**config.mk**
```make
export PLATFORM = ihp-sg13g2
export DESIGN_NAME = serial_bus_arbiter
export DESIGN_NICKNAME = d
export VERILOG_FILES = /design/src/rtl/serial_bus_arbiter.sv
export SDC_FILE = /design/constraint.sdc
export NUM_CORES = 1
export LEC_CHECK = 0
export ABC_AREA = 1
export BUFFER_PORTS_ARGS = -buffer_cell sg13g2_buf_4
export CORE_AREA = 22 22 85 88
export DETAILED_ROUTE_END_ITERATION = 8
export DIE_AREA = 0 0 107 110
export PLACE_DENSITY = 0.73
export RECOVER_POWER = 100
export SETUP_SLACK_MARGIN = 0.3
export SLEW_MARGIN = 20
export SYNTH_ARGS = -nofsm -noshare
export SYNTH_HDL_FRONTEND = slang
export SYNTH_SLANG_ARGS = --single-unit
```
**constraint.sdc**
```tcl
create_clock -name clk -period 0.98 [get_ports clk]
set_clock_uncertainty 0.1 [all_clocks]
set_input_delay 0.049 -clock clk [delete_from_list [all_inputs] [get_ports clk]]
set_output_delay 0.049 -clock clk [all_outputs]
set_load 0.01 [all_outputs]
```
**src/rtl/serial_bus_arbiter.sv**
```systemverilog
// serial_bus_arbiter: central arbiter for the serial bus.
// Grants one master at a time, pulses split_en when a slave splits the
// current transfer, parks the split master until its slave is ready, then
// gives that master first claim on the bus.
// Optional build macro SERIAL_ARB_ROUND_ROBIN_EN: round-robin selection among
// non-split candidates (default build: fixed priority, lowest index wins).
//
// Handshake: a master holds bus_req high (level) until it is done. The
// arbiter answers with a one-hot bus_grant. The granted master raises
// bus_util within GRANT_TIMEOUT cycles to claim the bus, or the grant is
// revoked. Dropping bus_util (or dropping bus_req before using the bus)
// releases ownership. Every owner change passes through one IDLE cycle.
module serial_bus_arbiter #(
   parameter int MASTER_NO     = 2,
   parameter int SLAVE_NO      = 5,
   parameter int MID_W         = 1,
   parameter int GRANT_TIMEOUT = 8
) (
   input  logic                 clk,
   input  logic                 rst_n,
   input  logic [MASTER_NO-1:0] bus_req,
   input  logic [MASTER_NO-1:0] bus_util,
   output logic [MASTER_NO-1:0] bus_grant,
   output logic [MASTER_NO-1:0] split_en,
   input  logic [SLAVE_NO-1:0]  s_split_req,
   input  logic [SLAVE_NO-1:0]  s_split_ready,
   output logic [MID_W-1:0]     owner_id,
   output logic                 bus_busy,
   output logic                 split_pending,
   output logic [1:0]           state_o
);

   typedef enum logic [1:0] {
      IDLE  = 2'd0,
      GRANT = 2'd1,
      BUSY  = 2'd2,
      SPLIT = 2'd3
   } state_t;

   localparam int SS_W = (SLAVE_NO > 1) ? $clog2(SLAVE_NO) : 1;
   localparam int TM_W = $clog2(GRANT_TIMEOUT + 1);
   localparam logic [TM_W-1:0] TM_LAST = TM_W'(GRANT_TIMEOUT - 1);

   state_t                 state_q, state_d;
   logic [MASTER_NO-1:0]   grant_q, grant_d;
   logic [MASTER_NO-1:0]   split_en_q, split_en_d;
   logic [MID_W-1:0]       owner_q, owner_d;
   logic [MID_W-1:0]       split_master_q, split_master_d;
   logic [SS_W-1:0]        split_slave_q, split_slave_d;
   logic                   busy_q, busy_d;
   logic                   pending_q, pending_d;
   logic [TM_W-1:0]        timer_q, timer_d;

   logic [MASTER_NO-1:0]   eligible;
   logic                   resume;
   logic                   pick_vld;
   logic [MID_W-1:0]       pick_idx;
   logic [MID_W-1:0]       gnt_idx;
   logic [SS_W-1:0]        split_lsb;

`ifdef SERIAL_ARB_ROUND_ROBIN_EN
   logic [MID_W-1:0]       last_owner_q, last_owner_d;
   int                     rr_idx;
`endif

   // Candidate masters: the parked split master is hidden until its slave is ready.
   always_comb begin
      eligible = bus_req;
      if (pending_q && !s_split_ready[split_slave_q]) begin
         eligible[split_master_q] = 1'b0;
      end
   end

   assign resume  = pending_q && s_split_ready[split_slave_q] && bus_req[split_master_q];
   assign gnt_idx = resume ? split_master_q : pick_idx;

`ifdef SERIAL_ARB_ROUND_ROBIN_EN
   // Round-robin pick: search starts one past the last owner and wraps.
   always_comb begin
      pick_vld = 1'b0;
      pick_idx = '0;
      rr_idx   = 0;
      for (int i = MASTER_NO - 1; i >= 0; i--) begin
         rr_idx = (int'(last_owner_q) + 1 + i) % MASTER_NO;
         if (eligible[MID_W'(rr_idx)]) begin
            pick_vld = 1'b1;
            pick_idx = MID_W'(rr_idx);
         end
      end
   end
`else
   // Fixed-priority pick: lowest index wins.
   always_comb begin
      pick_vld = 1'b0;
      pick_idx = '0;
      for (int i = MASTER_NO - 1; i >= 0; i--) begin
         if (eligible[i]) begin
            pick_vld = 1'b1;
            pick_idx = MID_W'(i);
         end
      end
   end
`endif

   // Lowest-index slave asking for a split is the one recorded.
   always_comb begin
      split_lsb = '0;
      for (int i = SLAVE_NO - 1; i >= 0; i--) begin
         if (s_split_req[i]) split_lsb = SS_W'(i);
      end
   end

   // Next-state and registered-output logic.
   always_comb begin
      state_d        = state_q;
      grant_d        = grant_q;
      split_en_d     = '0;
      owner_d        = owner_q;
      busy_d         = busy_q;
      pending_d      = pending_q;
      timer_d        = timer_q;
      split_master_d = split_master_q;
      split_slave_d  = split_slave_q;
`ifdef SERIAL_ARB_ROUND_ROBIN_EN
      last_owner_d   = last_owner_q;
`endif
      case (state_q)
         IDLE: begin
            grant_d = '0;
            busy_d  = 1'b0;
            if (resume || pick_vld) begin
               for (int i = 0; i < MASTER_NO; i++) begin
                  grant_d[i] = (MID_W'(i) == gnt_idx);
               end
               owner_d = gnt_idx;
               busy_d  = 1'b1;
               timer_d = '0;
               state_d = GRANT;
               if (resume) pending_d = 1'b0;
`ifdef SERIAL_ARB_ROUND_ROBIN_EN
               last_owner_d = gnt_idx;
`endif
            end
         end
         GRANT: begin
            if (bus_util[owner_q]) begin
               state_d = BUSY;
            end else if (!bus_req[owner_q] || (timer_q == TM_LAST)) begin
               grant_d = '0;
               busy_d  = 1'b0;
               state_d = IDLE;
            end else begin
               timer_d = timer_q + TM_W'(1);
            end
         end
         BUSY: begin
            // Release has priority over a split request in the same cycle.
            if (!bus_util[owner_q]) begin
               grant_d = '0;
               busy_d  = 1'b0;
               state_d = IDLE;
            end else if ((|s_split_req) && !pending_q) begin
               split_master_d      = owner_q;
               split_slave_d       = split_lsb;
               split_en_d[owner_q] = 1'b1;
               grant_d             = '0;
               busy_d              = 1'b0;
               state_d             = SPLIT;
            end
         end
         SPLIT: begin
            pending_d = 1'b1;
            state_d   = IDLE;
         end
         default: begin
            grant_d = '0;
            busy_d  = 1'b0;
            state_d = IDLE;
         end
      endcase
   end

   // State and output registers; reset clears grants and any pending split.
   always_ff @(posedge clk or negedge rst_n) begin
      if (!rst_n) begin
         state_q        <= IDLE;
         grant_q        <= '0;
         split_en_q     <= '0;
         owner_q        <= '0;
         busy_q         <= 1'b0;
         pending_q      <= 1'b0;
         timer_q        <= '0;
         split_master_q <= '0;
         split_slave_q  <= '0;
`ifdef SERIAL_ARB_ROUND_ROBIN_EN
         last_owner_q   <= '0;
`endif
      end else begin
         state_q        <= state_d;
         grant_q        <= grant_d;
         split_en_q     <= split_en_d;
         owner_q        <= owner_d;
         busy_q         <= busy_d;
         pending_q      <= pending_d;
         timer_q        <= timer_d;
         split_master_q <= split_master_d;
         split_slave_q  <= split_slave_d;
`ifdef SERIAL_ARB_ROUND_ROBIN_EN
         last_owner_q   <= last_owner_d;
`endif
      end
   end

   assign bus_grant     = grant_q;
   assign split_en      = split_en_q;
   assign owner_id      = owner_q;
   assign bus_busy      = busy_q;
   assign split_pending = pending_q;
   assign state_o       = state_q;

endmodule

```
Word-level counts from Yosys, hierarchy flattened
Cells that the tools add are included.
- input bits: 16
- register bits after elaboration: 17
- word-level logic and storage cells: 100
- output and inout bits: 9
- $lt $le $gt $ge: 5
- add/sub/neg operators: 1
- eq/ne operators: 11
- reduce and logical (&&, ||, !) cells: 22
- multiplexer cells: 49
- bitwise gates (word level): 3
- operators with widths (cell ; number):
    $mux 2 ; 13
    $mux 1 ; 20
    $mux 3 ; 5
    $mux 4 ; 3
    $ne 2x2->1 const B ; 5
    $reduce_and 3->1 ; 3
    $pmux 2 s4 ; 1
    $pmux 4 s2 ; 1
    $reduce_and 4->1 ; 2
    $logic_and 1x1->1 ; 6
    $ne 3x3->1 const B ; 2
    $pmux 2 s3 ; 1
    $reduce_or 5->1 ; 1
    $add 4x1->4 const B ; 1
    $eq 2x2->1 const B ; 2
    $eq 4x3->1 const B ; 1
    $lt 1x2->1 const B ; 2
    $lt 3x4->1 const B ; 1
    $reduce_bool 2->1 ; 2
    $bmux 1 s3 ; 1
    $logic_not 1->1 ; 3
    $pmux 1 s3 ; 1
    $reduce_bool 3->1 ; 1
    $and 2x2->2 ; 1
    other kinds (9) ; 12

Depth between registers and ports, before layout
Gate-level depths: netlist (run 1).
- word-level depth: 13
- mapped depth: 12
- depth with buffers taken out: 12

Worst setup path before layout (run 1)
OpenSTA, ideal clock, no wires.
- kind: reg2reg
- start: register split_slave_q[0]
- end: register timer_q[0]
- setup time: 0.120 ns
- stages on the path, launching flop included: 10
- arrival time: 0.851 ns
- clock period less this slack: 1.071 ns
- required time: 0.760 ns
- path buffers: 0
- slack: -0.091 ns
- cell sequence: dfrbpq_1 -> nand2b_1 -> nand2_2 -> nand2_2 -> nand2_2 -> nand4_1 -> nand2_2 -> nand3_1 -> nand3_1 -> nand2_1
- cells in the longest elaborated chain, start to end: 10
- elaborated cells on any way between the ends: 12
- classes of those cells: 1 x eq/ne; 5 x mux; 6 x reduce/logical
- ends and longest elaborated chain (item ; line ; RTL):
    start, declared ; 49 ; logic [SS_W-1:0] split_slave_q, split_slave_d;
    start signal, assigned ; 207 ; split_slave_q <= split_slave_d;
    $bmux 1 s3 * ; 69, 74 ;
    $mux 1 (implied by the code) * ; 69, 74 ;
    $logic_not 1->1 ; 69 ; if (pending_q && !s_split_ready[split_slave_q]) begin
    $logic_and 1x1->1 ; 69 ;
    $mux 2 ; 69 ;
    $mux 1 (2 in a row) ; 97 ; if (eligible[i]) begin
    $logic_or 1x1->1 * ; 131 ; if (resume || pick_vld) begin
    $ne 2x2->1 (no line) * ; - ;
    $reduce_and 4->1 (no line) * ; - ;
    end signal, assigned ; 205 ; timer_q <= timer_d;
    end, declared ; 52 ; logic [TM_W-1:0] timer_q, timer_d;
Mark *: on every way between the ends. The rest lies on a longest branch, timed or not. The select of a mux whose other input is x is not followed.
A chain may end at the register's enable or synchronous reset.

Final worst setup path (run 1)
- start: register split_slave_q[0]
- end: register timer_q[1]
Same word-level chain as after synthesis.

==> metrics.csv, run 1 <==
metric,value,unit
outcome,"finished, violations left",
failing checks,"negative hold slack, negative setup slack",
"Clk Latency, worst-skew pair",0.19,ns
via count,1173,
YS warnings,1,
synthesized area,1814,µm²
Final setup viols,15,
H-tree depth,2,
setup TNS,-2.347,ns
slowest stage cell on the critical path,dfrbpq_2,
Mapped Avg Cell Area,13.15,µm²
IO buf count,24,
ant diodes,0,
initial cell density of the core,0.4490,
maximum fanout along the worst path,5,
clock root cell,buf_2,
Worst slew margin,0.8978,
Syn Inst Count,138,
"commonest non-fill, non-tap cell in the layout",buf_1,
share of cells above drive strength 1,0.3394,
Die H,110,µm
Max Fclk,847.8,MHz
CTS tree,done,
Leak,93.92,nW
gpl congestion,0.4823,
worst slew pin tran,0.2564,ns
initial antenna violation count,0,
Final Slew Violations,0,
worst hold path class,primary input to register,
hold slack,-0.01521,ns
cell mode on critical path,nand2_2,
routed length per instance,19.95,µm
RSZ-0062 raised after global routing,yes,
TritonRoute pass-1 iters,4,
"CTS clk-pin slew, worst paths",0.06,ns
DP Cell Count,201,
clock sink total,17,
VDD IR max,7.341,mV
final non-filler cell area,2834,µm²
fin crit period,1.180,ns
Crit path required time,0.95,ns
Longest Clk Path Bufs,2,
CTS Hold Buffers Added,3,
GRT overflow,0,
final cell count without fillers,221,
Power Dens Cells,785.6,nW/µm²
period utilization,1.204,
vias in the first global route,1098,
Max-Cap Viols,0,
Nets,236,
slack of the critical path,-0.1996,ns
Chip Width,107,µm
largest stage delay on the critical path,0.22,ns
largest net degree at the start of global routing,9,
DRT iter0 DRCs,82,
GRT Overall Usage,0.05346,
Worst setup SP type,register,
die area,11770,µm²
hpwl dp,3.489,mm
max-fanout violation count,0,
most frequent cells in the layout,"40 x buf_1, 20 x nand2_1, 18 x nand2_2",
DRC violations left,0,
WP data arrival,1.15,ns
Crit Path Class,register to register,
dpl cell area,2513,µm²
first-pass GRT wire length,6.746,mm
Final Power,2.226,mW
n_taps,0,
Yosys reg bits,17,
core area,4041,µm²
Fin. Hold Viols,2,
# IOs,25,
Cell variety after synth,18,
row count,17,
Num CTS Buffers,5,
syn_nets,154,
sequential area share after synthesis,0.4590,
final antenna-violating net count,0,
overall routed net length,4.410,mm
CP endpoint kind,register,
routed vias/inst,5.308,
"critical path, cell by cell",nor2_2 > nor2b_2 > nand2_2 > nand2_2 > nand2_2 > nand4_1 > nand2_2 > nand3_1 > buf_4 > nand3_1 > nand2_1,
Syn-to-layout area delta,56.20,%
path summary, 6_finish.rpt:
kind                                           endpoint  cells past startpoint                    startpoint  slack [ns]
max in group asynchronous        timer_q[1]$_DFFE_PN0P_                      2                         rst_n        0.34
setup / recovery                 timer_q[1]$_DFFE_PN0P_                     11  split_slave_q[0]$_DFFE_PN0P_       -0.20
min in group asynchronous        timer_q[0]$_DFFE_PN0P_                      2                         rst_n        0.30
hold / removal             split_slave_q[2]$_DFFE_PN0P_                      4                s_split_req[1]       -0.02
hold reg to reg                bus_grant[0]$_DFFE_PN0P_                      2      bus_grant[0]$_DFFE_PN0P_        0.20
setup reg to reg                 timer_q[1]$_DFFE_PN0P_                     11  split_slave_q[0]$_DFFE_PN0P_       -0.20
stage by stage:
step	utilization	hold WS, ns	worst slack [ns]
after floorplan	-	0.04601	-0.05128
after detailed placement	0.6219	0.1271	-0.1827
after global placement	0.6219	0.1245	-0.1196
after CTS	0.6902	-0.02457	-0.1798
after global routing	0.7014	-0.01946	-0.2834
final	0.7014	-0.01521	-0.1996
report_power, final:
group | switching, mW | internal, mW
registers | 0.0540 | 1.07
logic | 0.392 | 0.433
clock network | 0.162 | 0.111
registers in the layout, indices dropped and copies added, names as in the netlist:
signal,count
split_pending,1
split_master_q,1
owner_id,1
split_en,2
bus_grant,2
split_slave_q,3
timer_q,4
state_o,2
bus_busy,1
what timing repair did:
action,in CTS,in global routing
gates resized for setup,22,12
hold endpoints to repair,6,2
setup buffers,7,2
setup endpoints to repair,19,21
pin swaps,6,7
Yosys cell counts (all sizes together):
cell type	n	area [µm²]
a21oi	4	36.29
dfrbpq	17	832.8
inv	21	125.2
a21o	1	12.70
nand2b	5	50.80
nor3	6	54.43
nand4	4	43.55
and2	1	9.072
nand2	38	293.9
nand3	16	145.2
a22oi	1	10.85
o21ai	6	54.43
nor2b	4	36.29
nor2	14	108.9
critical path: cells and delay by family, from the launching register on:
kind,cells,cell delay [ns]
DFF,1,0.22
buffers and inverters,1,0.10
and+or+nand+nor,10,0.64
cell type report:
type,instances,area [µm²]
Clock buffer,5,45.36
Clock inverter,3,16.33
Fill cell,213,1207
Inverter,21,139.7
Multi-Input combinational cell,100,939.9
Sequential cell,17,838.3
Timing Repair Buffer,75,854.6
routing by layer:
metal	GRT usage	wire (µm)	share of wire
Metal3	0.06656	1509	0.34
Metal2	0.1536	2567	0.58
Metal4	0.004085	333	0.076
Metal5	0	0	0
cells by family (layout without fill, tap and decap cells):
group | Yosys count | in the layout | synth area share
buffers and inverters | 21 | 104 | 0.06900
and+or+nand+nor | 88 | 88 | 0.4090
DFF | 17 | 17 | 0.4590
AOI/OAI and AO/OA | 12 | 12 | 0.06298
Power figures use the tool's default switching activity.
==> run 2: changes to the inputs <==
--- a/config.mk
+++ b/config.mk
@@ -10,7 +10,7 @@
 export CORE_AREA = 22 22 85 88
 export DETAILED_ROUTE_END_ITERATION = 8
 export DIE_AREA = 0 0 107 110
-export PLACE_DENSITY = 0.73
+export PLACE_DENSITY = 0.71
 export RECOVER_POWER = 100
 export SETUP_SLACK_MARGIN = 0.3
 export SLEW_MARGIN = 20
==> constraint.sdc (replaced) <==
create_clock -name clk -period 1.5 [get_ports clk]
set_clock_uncertainty 0.1 [all_clocks]
set_input_delay 0.075 -clock clk [delete_from_list [all_inputs] [get_ports clk]]
set_output_delay 0.075 -clock clk [all_outputs]
set_load 0.01 [all_outputs]
==> run 2 against run 1 <==
Effect of this change: the run now ends clean; cell area fell by 16%; sequential share of layout area rose by 5.6 points; clock power fell by 31%; via count fell by 15%; core utilization fell by 11 points; non-clock buffer count fell by 34; global-route usage fell by 0.62 points; wire length fell by 14%; worst hold slack improved by 0.022 ns; register-to-register slack improved by 0.44 ns; combinational power fell by 61%.
==> metrics.csv, run 2 (synthesized netlist as in run 1, its figures left out) <==
metric,value,unit,change
cell-internal power,0.9143,mW,was 1.618 mW
Reg power frac,0.593,,was 0.507
cell mode on critical path,nand2_1,,was nand2_2
Max Fclk,792.6,MHz,was 847.8 MHz
Gate power share,0.257,,was 0.370
first-pass GRT wire length,5.904,mm,was 6.746 mm
GRT overflow,0,,unchanged
# IOs,25,,unchanged
worst slew pin tran,0.2419,ns,was 0.2564 ns
layout filler cell count,236,,was 213
Num CTS Buffers,5,,unchanged
final antenna-violating net count,0,,unchanged
Crit path buffers/inverters,1,,unchanged
"commonest non-fill, non-tap cell in the layout",nand2_1,,was buf_1
hold slack,0.006777,ns,was -0.01521 ns
worst hold path class,primary input to register,,unchanged
"CTS clk-pin slew, worst paths",0.07,ns,was 0.06 ns
WP data arrival,1.24,ns,was 1.15 ns
maximum fanout along the worst path,4,,was 5
"critical path, cell by cell",nor2_1 > nor2b_1 > nand2_1 > nand2_2 > nand2_2 > buf_1 > nand3_1 > nor2_1 > nor2b_1 > nand3_1 > nand2_1 > nand2_1 > nand2_1,,was nor2_2 > nor2b_2 > nand2_2 > nand2_2 > nand2_2 > nand4_1 > nand2_2 > nand3_1 > buf_4 > nand3_1 > nand2_1
switching portion of total power,0.2712,,was 0.2731
routed length per instance,20.29,µm,was 19.95 µm
Final setup viols,0,,was 15
Worst slew margin,0.9035,,was 0.8978
CTS tree,done,,unchanged
Chip Width,107,µm,unchanged
Largest register FFs,4,,unchanged
Leak,115.2,nW,was 93.92 nW
Die H,110,µm,unchanged
IO buf count,24,,unchanged
Crit Path Class,register to register,,unchanged
CP endpoint kind,register,,unchanged
max-fanout violation count,0,,unchanged
initial cell density of the core,0.4490,,unchanged
slowest stage cell on the critical path,dfrbpq_1,,was dfrbpq_2
DRC violations left,0,,unchanged
RSZ-0062 raised after global routing,yes,,unchanged
Crit path required time,1.47,ns,was 0.95 ns
Top Registers,"timer_q x4, split_slave_q x3",,unchanged
"Clk Latency, worst-skew pair",0.20,ns,was 0.19 ns
row count,17,,unchanged
share of cells above drive strength 1,0.1818,,was 0.3394
largest stage delay on the critical path,0.27,ns,was 0.22 ns
hpwl dp,2.912,mm,was 3.489 mm
NetSw,0.3403,mW,was 0.6080 mW
vias in the first global route,952,,was 1098
Syn-to-layout area delta,31.00,%,was 56.20%
via count,1002,,was 1173
Max-Cap Viols,0,,unchanged
n_taps,0,,unchanged
GRT Overall Usage,0.04726,,was 0.05346
Nets,202,,was 236
DRT iter0 DRCs,74,,was 82
initial antenna violation count,0,,unchanged
clock sink total,17,,unchanged
largest net degree at the start of global routing,9,,unchanged
Fin. Hold Viols,0,,was 2
overall routed net length,3.795,mm,was 4.410 mm
fin crit period,1.262,ns,was 1.180 ns
VDD IR max,9.957,mV,was 7.341 mV
die area,11770,µm²,unchanged
final cell count without fillers,187,,was 221
routed vias/inst,5.358,,was 5.308
Largest Register,timer_q,,unchanged
Worst setup SP type,register,,unchanged
gpl congestion,0.4763,,was 0.4823
Clk pwr share,0.150,,was 0.123
Final Slew Violations,0,,unchanged
most frequent cells in the layout,"30 x nand2_1, 22 x inv_1, 16 x nand3_1, 16 x buf_1",,"was 40 x buf_1, 20 x nand2_1, 18 x nand2_2"
TritonRoute pass-1 iters,4,,unchanged
period utilization,0.8411,,was 1.204
"delay-heaviest family, CP",simple AND/OR/NAND/NOR gates,,unchanged
Power Dens Cells,527.9,nW/µm²,was 785.6 nW/µm²
outcome,completed,,"was finished, violations left"
Longest Clk Path Bufs,2,,unchanged
ant diodes,0,,unchanged
H-tree depth,2,,unchanged
clock root cell,buf_2,,unchanged
setup TNS,0,ns,was -2.347 ns
core area,4041,µm²,unchanged
DP Cell Count,164,,was 201
[run 2: power groups by stage]
stage          sequential, mW  clock, mW  combinational (mW)
4_1_cts                 0.746      0.192               0.346
6_report                0.744      0.189               0.322
3_5_place_dp            0.756          0               0.322
3_3_place_gp            0.754          0               0.316
5_1_grt                 0.752      0.212               0.365
2_1_floorplan           0.754          0               0.182
[run 2: path summary, 6_finish.rpt]
path | start | to | slack [ns] | cells past startpoint
min | s_split_req[0] | split_slave_q[1]$_DFFE_PN0P_ | 0.007 | 4
max | split_slave_q[0]$_DFFE_PN0P_ | owner_id$_DFFE_PN0P_ | 0.24 | 13
max reg2reg | split_slave_q[0]$_DFFE_PN0P_ | owner_id$_DFFE_PN0P_ | 0.24 | 13
min in group asynchronous | rst_n | timer_q[3]$_DFFE_PN0P_ | 0.34 | 2
min reg2reg | bus_grant[1]$_DFFE_PN0P_ | bus_grant[1]$_DFFE_PN0P_ | 0.20 | 2
max in group asynchronous | rst_n | split_en[0]$_DFF_PN0_ | 0.65 | 3
[run 2: stage by stage]
step	util	power (mW)	cell area, µm²	worst slack, ns
after global placement	0.5388	1.070	2177	0.3065
after global routing	0.5882	1.330	2377	0.1042
after CTS	0.5833	1.283	2357	0.3129
after floorplan	-	0.9355	1814	0.4290
after detailed placement	0.5388	1.077	2177	0.2441
final	0.5882	1.255	2377	0.2384
[run 2: layout make-up]
type	count	area (µm²)	area share
clock inverters	3	16.33	0.006870
flip-flops and latches	17	836.4	0.3519
clock buffers	5	45.36	0.01908
inverters	21	125.2	0.05267
repair buffers	41	489.9	0.2061
multi-input cells	100	863.7	0.3634
[run 2: timing repair]
action,4_1_cts,5_1_grt
endpoints found under the hold margin,6,0
pin swaps,1,7
endpoints found under the setup margin,7,12
hold buffers,6,0
setup buffers,1,8
resized for setup,2,7
[run 2: worst min-delay path: stages]
cell and delay (ns):
buf_4 0.07, inv_1 0.04, nand4_1 0.05, o21ai_1 0.04
[run 2: layer usage]
metal,routed length (µm),global-route usage
Metal5,0,0
Metal4,99,0
Metal3,1717,0.07325
Metal2,1978,0.1209
==> run 3: changes to the inputs <==
--- a/config.mk
+++ b/config.mk
@@ -10,7 +10,7 @@
 export CORE_AREA = 22 22 85 88
 export DETAILED_ROUTE_END_ITERATION = 8
 export DIE_AREA = 0 0 107 110
-export PLACE_DENSITY = 0.71
+export PLACE_DENSITY = 0.73
 export RECOVER_POWER = 100
 export SETUP_SLACK_MARGIN = 0.3
 export SLEW_MARGIN = 20
==> constraint.sdc (replaced) <==
create_clock -name clk -period 1.1 [get_ports clk]
set_clock_uncertainty 0.1 [all_clocks]
set_input_delay 0.055 -clock clk [delete_from_list [all_inputs] [get_ports clk]]
set_output_delay 0.055 -clock clk [all_outputs]
set_load 0.01 [all_outputs]
==> run 3 against run 2 <==
Effect of this change: die area did not move; via count rose by 11%; the flow now finishes with violations (negative hold slack, negative setup slack); count of clock-buffer cells in the layout did not move; sequential power rose by 37%; core utilization rose by 6.0 points; fmax rose by 8.4%; wire length rose by 19%.
==> metrics.csv, run 3 (synthesized netlist as in run 1, its figures left out) <==
metric,value,unit,change
worst r2r path cells,11,,was 13
first-pass GRT wire length,6.825,mm,was 5.904 mm
Fin. Hold Viols,2,,was 0
CP endpoint kind,register,,unchanged
H-tree depth,2,,unchanged
gpl congestion,0.4756,,was 0.4763
final cell count without fillers,197,,was 187
Chip Width,107,µm,unchanged
row count,17,,unchanged
IO buf count,24,,unchanged
Die H,110,µm,unchanged
GRT overflow,0,,unchanged
ant diodes,0,,unchanged
R2R Setup Slk,-0.06,ns,was 0.24 ns
Top Registers,"timer_q x4, split_slave_q x3",,unchanged
DRC violations left,0,,unchanged
Largest register FFs,4,,unchanged
failing checks,"negative hold slack, negative setup slack",,
clock root cell,buf_2,,unchanged
VDD IR max,32.20,mV,was 9.957 mV
"commonest non-fill, non-tap cell in the layout",nand2_1,,unchanged
"CTS clk-pin slew, worst paths",0.06,ns,was 0.07 ns
TritonRoute pass-1 iters,4,,unchanged
most frequent cells in the layout,"20 x nand2_1, 19 x buf_4, 18 x nand2_2, 18 x buf_1",,"was 30 x nand2_1, 22 x inv_1, 16 x nand3_1, 16 x buf_1"
"Clk Latency, worst-skew pair",0.20,ns,about the same
initial antenna violation count,0,,unchanged
hold slack,-0.06521,ns,was 0.006777 ns
Worst slew margin,0.8985,,was 0.9035
Final Power,1.815,mW,was 1.255 mW
Post-Route Utilization,0.6484,,was 0.5882
# IOs,25,,unchanged
Final Slew Violations,0,,unchanged
Crit path required time,1.08,ns,was 1.47 ns
final non-filler cell area,2620,µm²,was 2377 µm²
Power Dens Cells,692.8,nW/µm²,was 527.9 nW/µm²
worst slew pin tran,0.2546,ns,was 0.2419 ns
share of cells above drive strength 1,0.3706,,was 0.1818
vias in the first global route,1101,,was 952
Max-Cap Viols,0,,unchanged
Metal2 WL,2.530,mm,was 1.978 mm
WL Metal4,206,µm,was 99 µm
routed length per instance,22.93,µm,was 20.29 µm
WP data arrival,1.15,ns,was 1.24 ns
Worst setup SP type,register,,unchanged
DRT iter0 DRCs,113,,was 74
dpl cell area,2299,µm²,was 2177 µm²
max-fanout violation count,0,,unchanged
via count,1112,,was 1002
Nets,212,,was 202
Longest Clk Path Bufs,2,,unchanged
RR Startpoint,split_slave_q[1]$_DFFE_PN0P_,,was split_slave_q[0]$_DFFE_PN0P_
Largest Register,timer_q,,unchanged
maximum fanout along the worst path,5,,was 4
reg2reg end,state_o[0]$_DFFE_PN0P_,,was owner_id$_DFFE_PN0P_
initial cell density of the core,0.4490,,unchanged
period utilization,1.058,,was 0.8411
Max Fclk,859.3,MHz,was 792.6 MHz
Crit Path Class,register to register,,unchanged
hold wc startpoint,bus_util[1],,was s_split_req[0]
fin crit period,1.164,ns,was 1.262 ns
outcome,"finished, violations left",,was completed
core area,4041,µm²,unchanged
Final setup viols,10,,was 0
hpwl dp,3.109,mm,was 2.912 mm
n_taps,0,,unchanged
Syn-to-layout area delta,44.40,%,was 31.00%
CTS tree,done,,unchanged
Metal3 WL,1.780,mm,was 1.717 mm
final antenna-violating net count,0,,unchanged
WHS Endpoint,split_en[1]$_DFF_PN0_,,was split_slave_q[1]$_DFFE_PN0P_
Num CTS Buffers,5,,unchanged
overall routed net length,4.518,mm,was 3.795 mm
largest net degree at the start of global routing,9,,unchanged
Hold Path Cell Cnt,3,,was 4
RSZ-0062 raised after global routing,yes,,unchanged
DP Cell Count,175,,was 164
clock sink total,17,,unchanged
Leak,108.0,nW,was 115.2 nW
worst hold path class,primary input to register,,unchanged
die area,11770,µm²,unchanged
routed vias/inst,5.645,,was 5.358
slack of the critical path,-0.06377,ns,was 0.2384 ns
setup TNS,-0.4834,ns,was 0 ns
GRT Overall Usage,0.05535,,was 0.04726
-- run 3: metal layers --
metal / vias up / GRT usage / share of wire
Metal1: 574 / - / -
Metal5: - / 0 / 0
Metal2: 499 / 0.1524 / 0.56
Metal3: 39 / 0.07739 / 0.39
Metal4: 0 / 0 / 0.046
-- run 3: worst max-delay path, stage by stage, from the launching register on --
cell      delay [ns]
dfrbpq_2        0.21
inv_4           0.03
nor2b_2         0.08
nand2_2         0.04
nand2_2         0.05
nand2_2         0.05
nand4_1         0.13
nand2_2         0.09
nand3_1         0.09
buf_4           0.10
nand3_1         0.04
nand2_1         0.06
-- run 3: worst max path at each step --
stage | cells after the start | slack [ns] | startpoint | endpoint
3_5_place_dp | 9 | -0.07 | split_slave_q[0]$_DFFE_PN0P_ | timer_q[2]$_DFFE_PN0P_
4_1_cts | 11 | -0.05 | split_slave_q[1]$_DFFE_PN0P_ | state_o[0]$_DFFE_PN0P_
3_3_place_gp | 10 | -0.03 | split_slave_q[0]$_DFFE_PN0P_ | state_o[0]$_DFFE_PN0P_
2_1_floorplan | 9 | 0.07 | split_slave_q[0]$_DFFE_PN0P_ | state_o[0]$_DFFE_PN0P_
5_1_grt | 12 | -0.17 | split_slave_q[0]$_DFFE_PN0P_ | bus_grant[1]$_DFFE_PN0P_
6_report | 11 | -0.06 | split_slave_q[1]$_DFFE_PN0P_ | state_o[0]$_DFFE_PN0P_
-- run 3: per-stage QoR --
step           hold slack [ns]  worst slack, ns
6_report              -0.06521         -0.06377
5_1_grt               -0.07369          -0.1746
4_1_cts               -0.07691         -0.04546
3_5_place_dp            0.1316         -0.07407
3_3_place_gp            0.1282         -0.03114
2_1_floorplan          0.05201          0.06872
-- run 3: cell type report --
| type | count | area, µm² |
|---|---|---|
| sequential | 17 | 843.7 |
| timing repair buffer | 51 | 629.6 |
| fill | 207 | 1421 |
| clock inverter | 3 | 16.33 |
| inverter | 21 | 143.3 |
| clock buffer | 5 | 45.36 |
| multi-input combinational | 100 | 941.7 |
-- run 3: power breakdown --
group,internal [mW],switching [mW]
clock,0.0985,0.148
combinational,0.243,0.305
sequential,0.964,0.0561
-- run 3: timing repair --
item                                    in CTS  in global routing
endpoints found under the hold margin        8                  2
pin swaps                                    8                  4
hold buffers                                 6                  1
endpoints found under the setup margin      17                 19
gates resized for setup                     22                  8
setup buffers                                8                  1
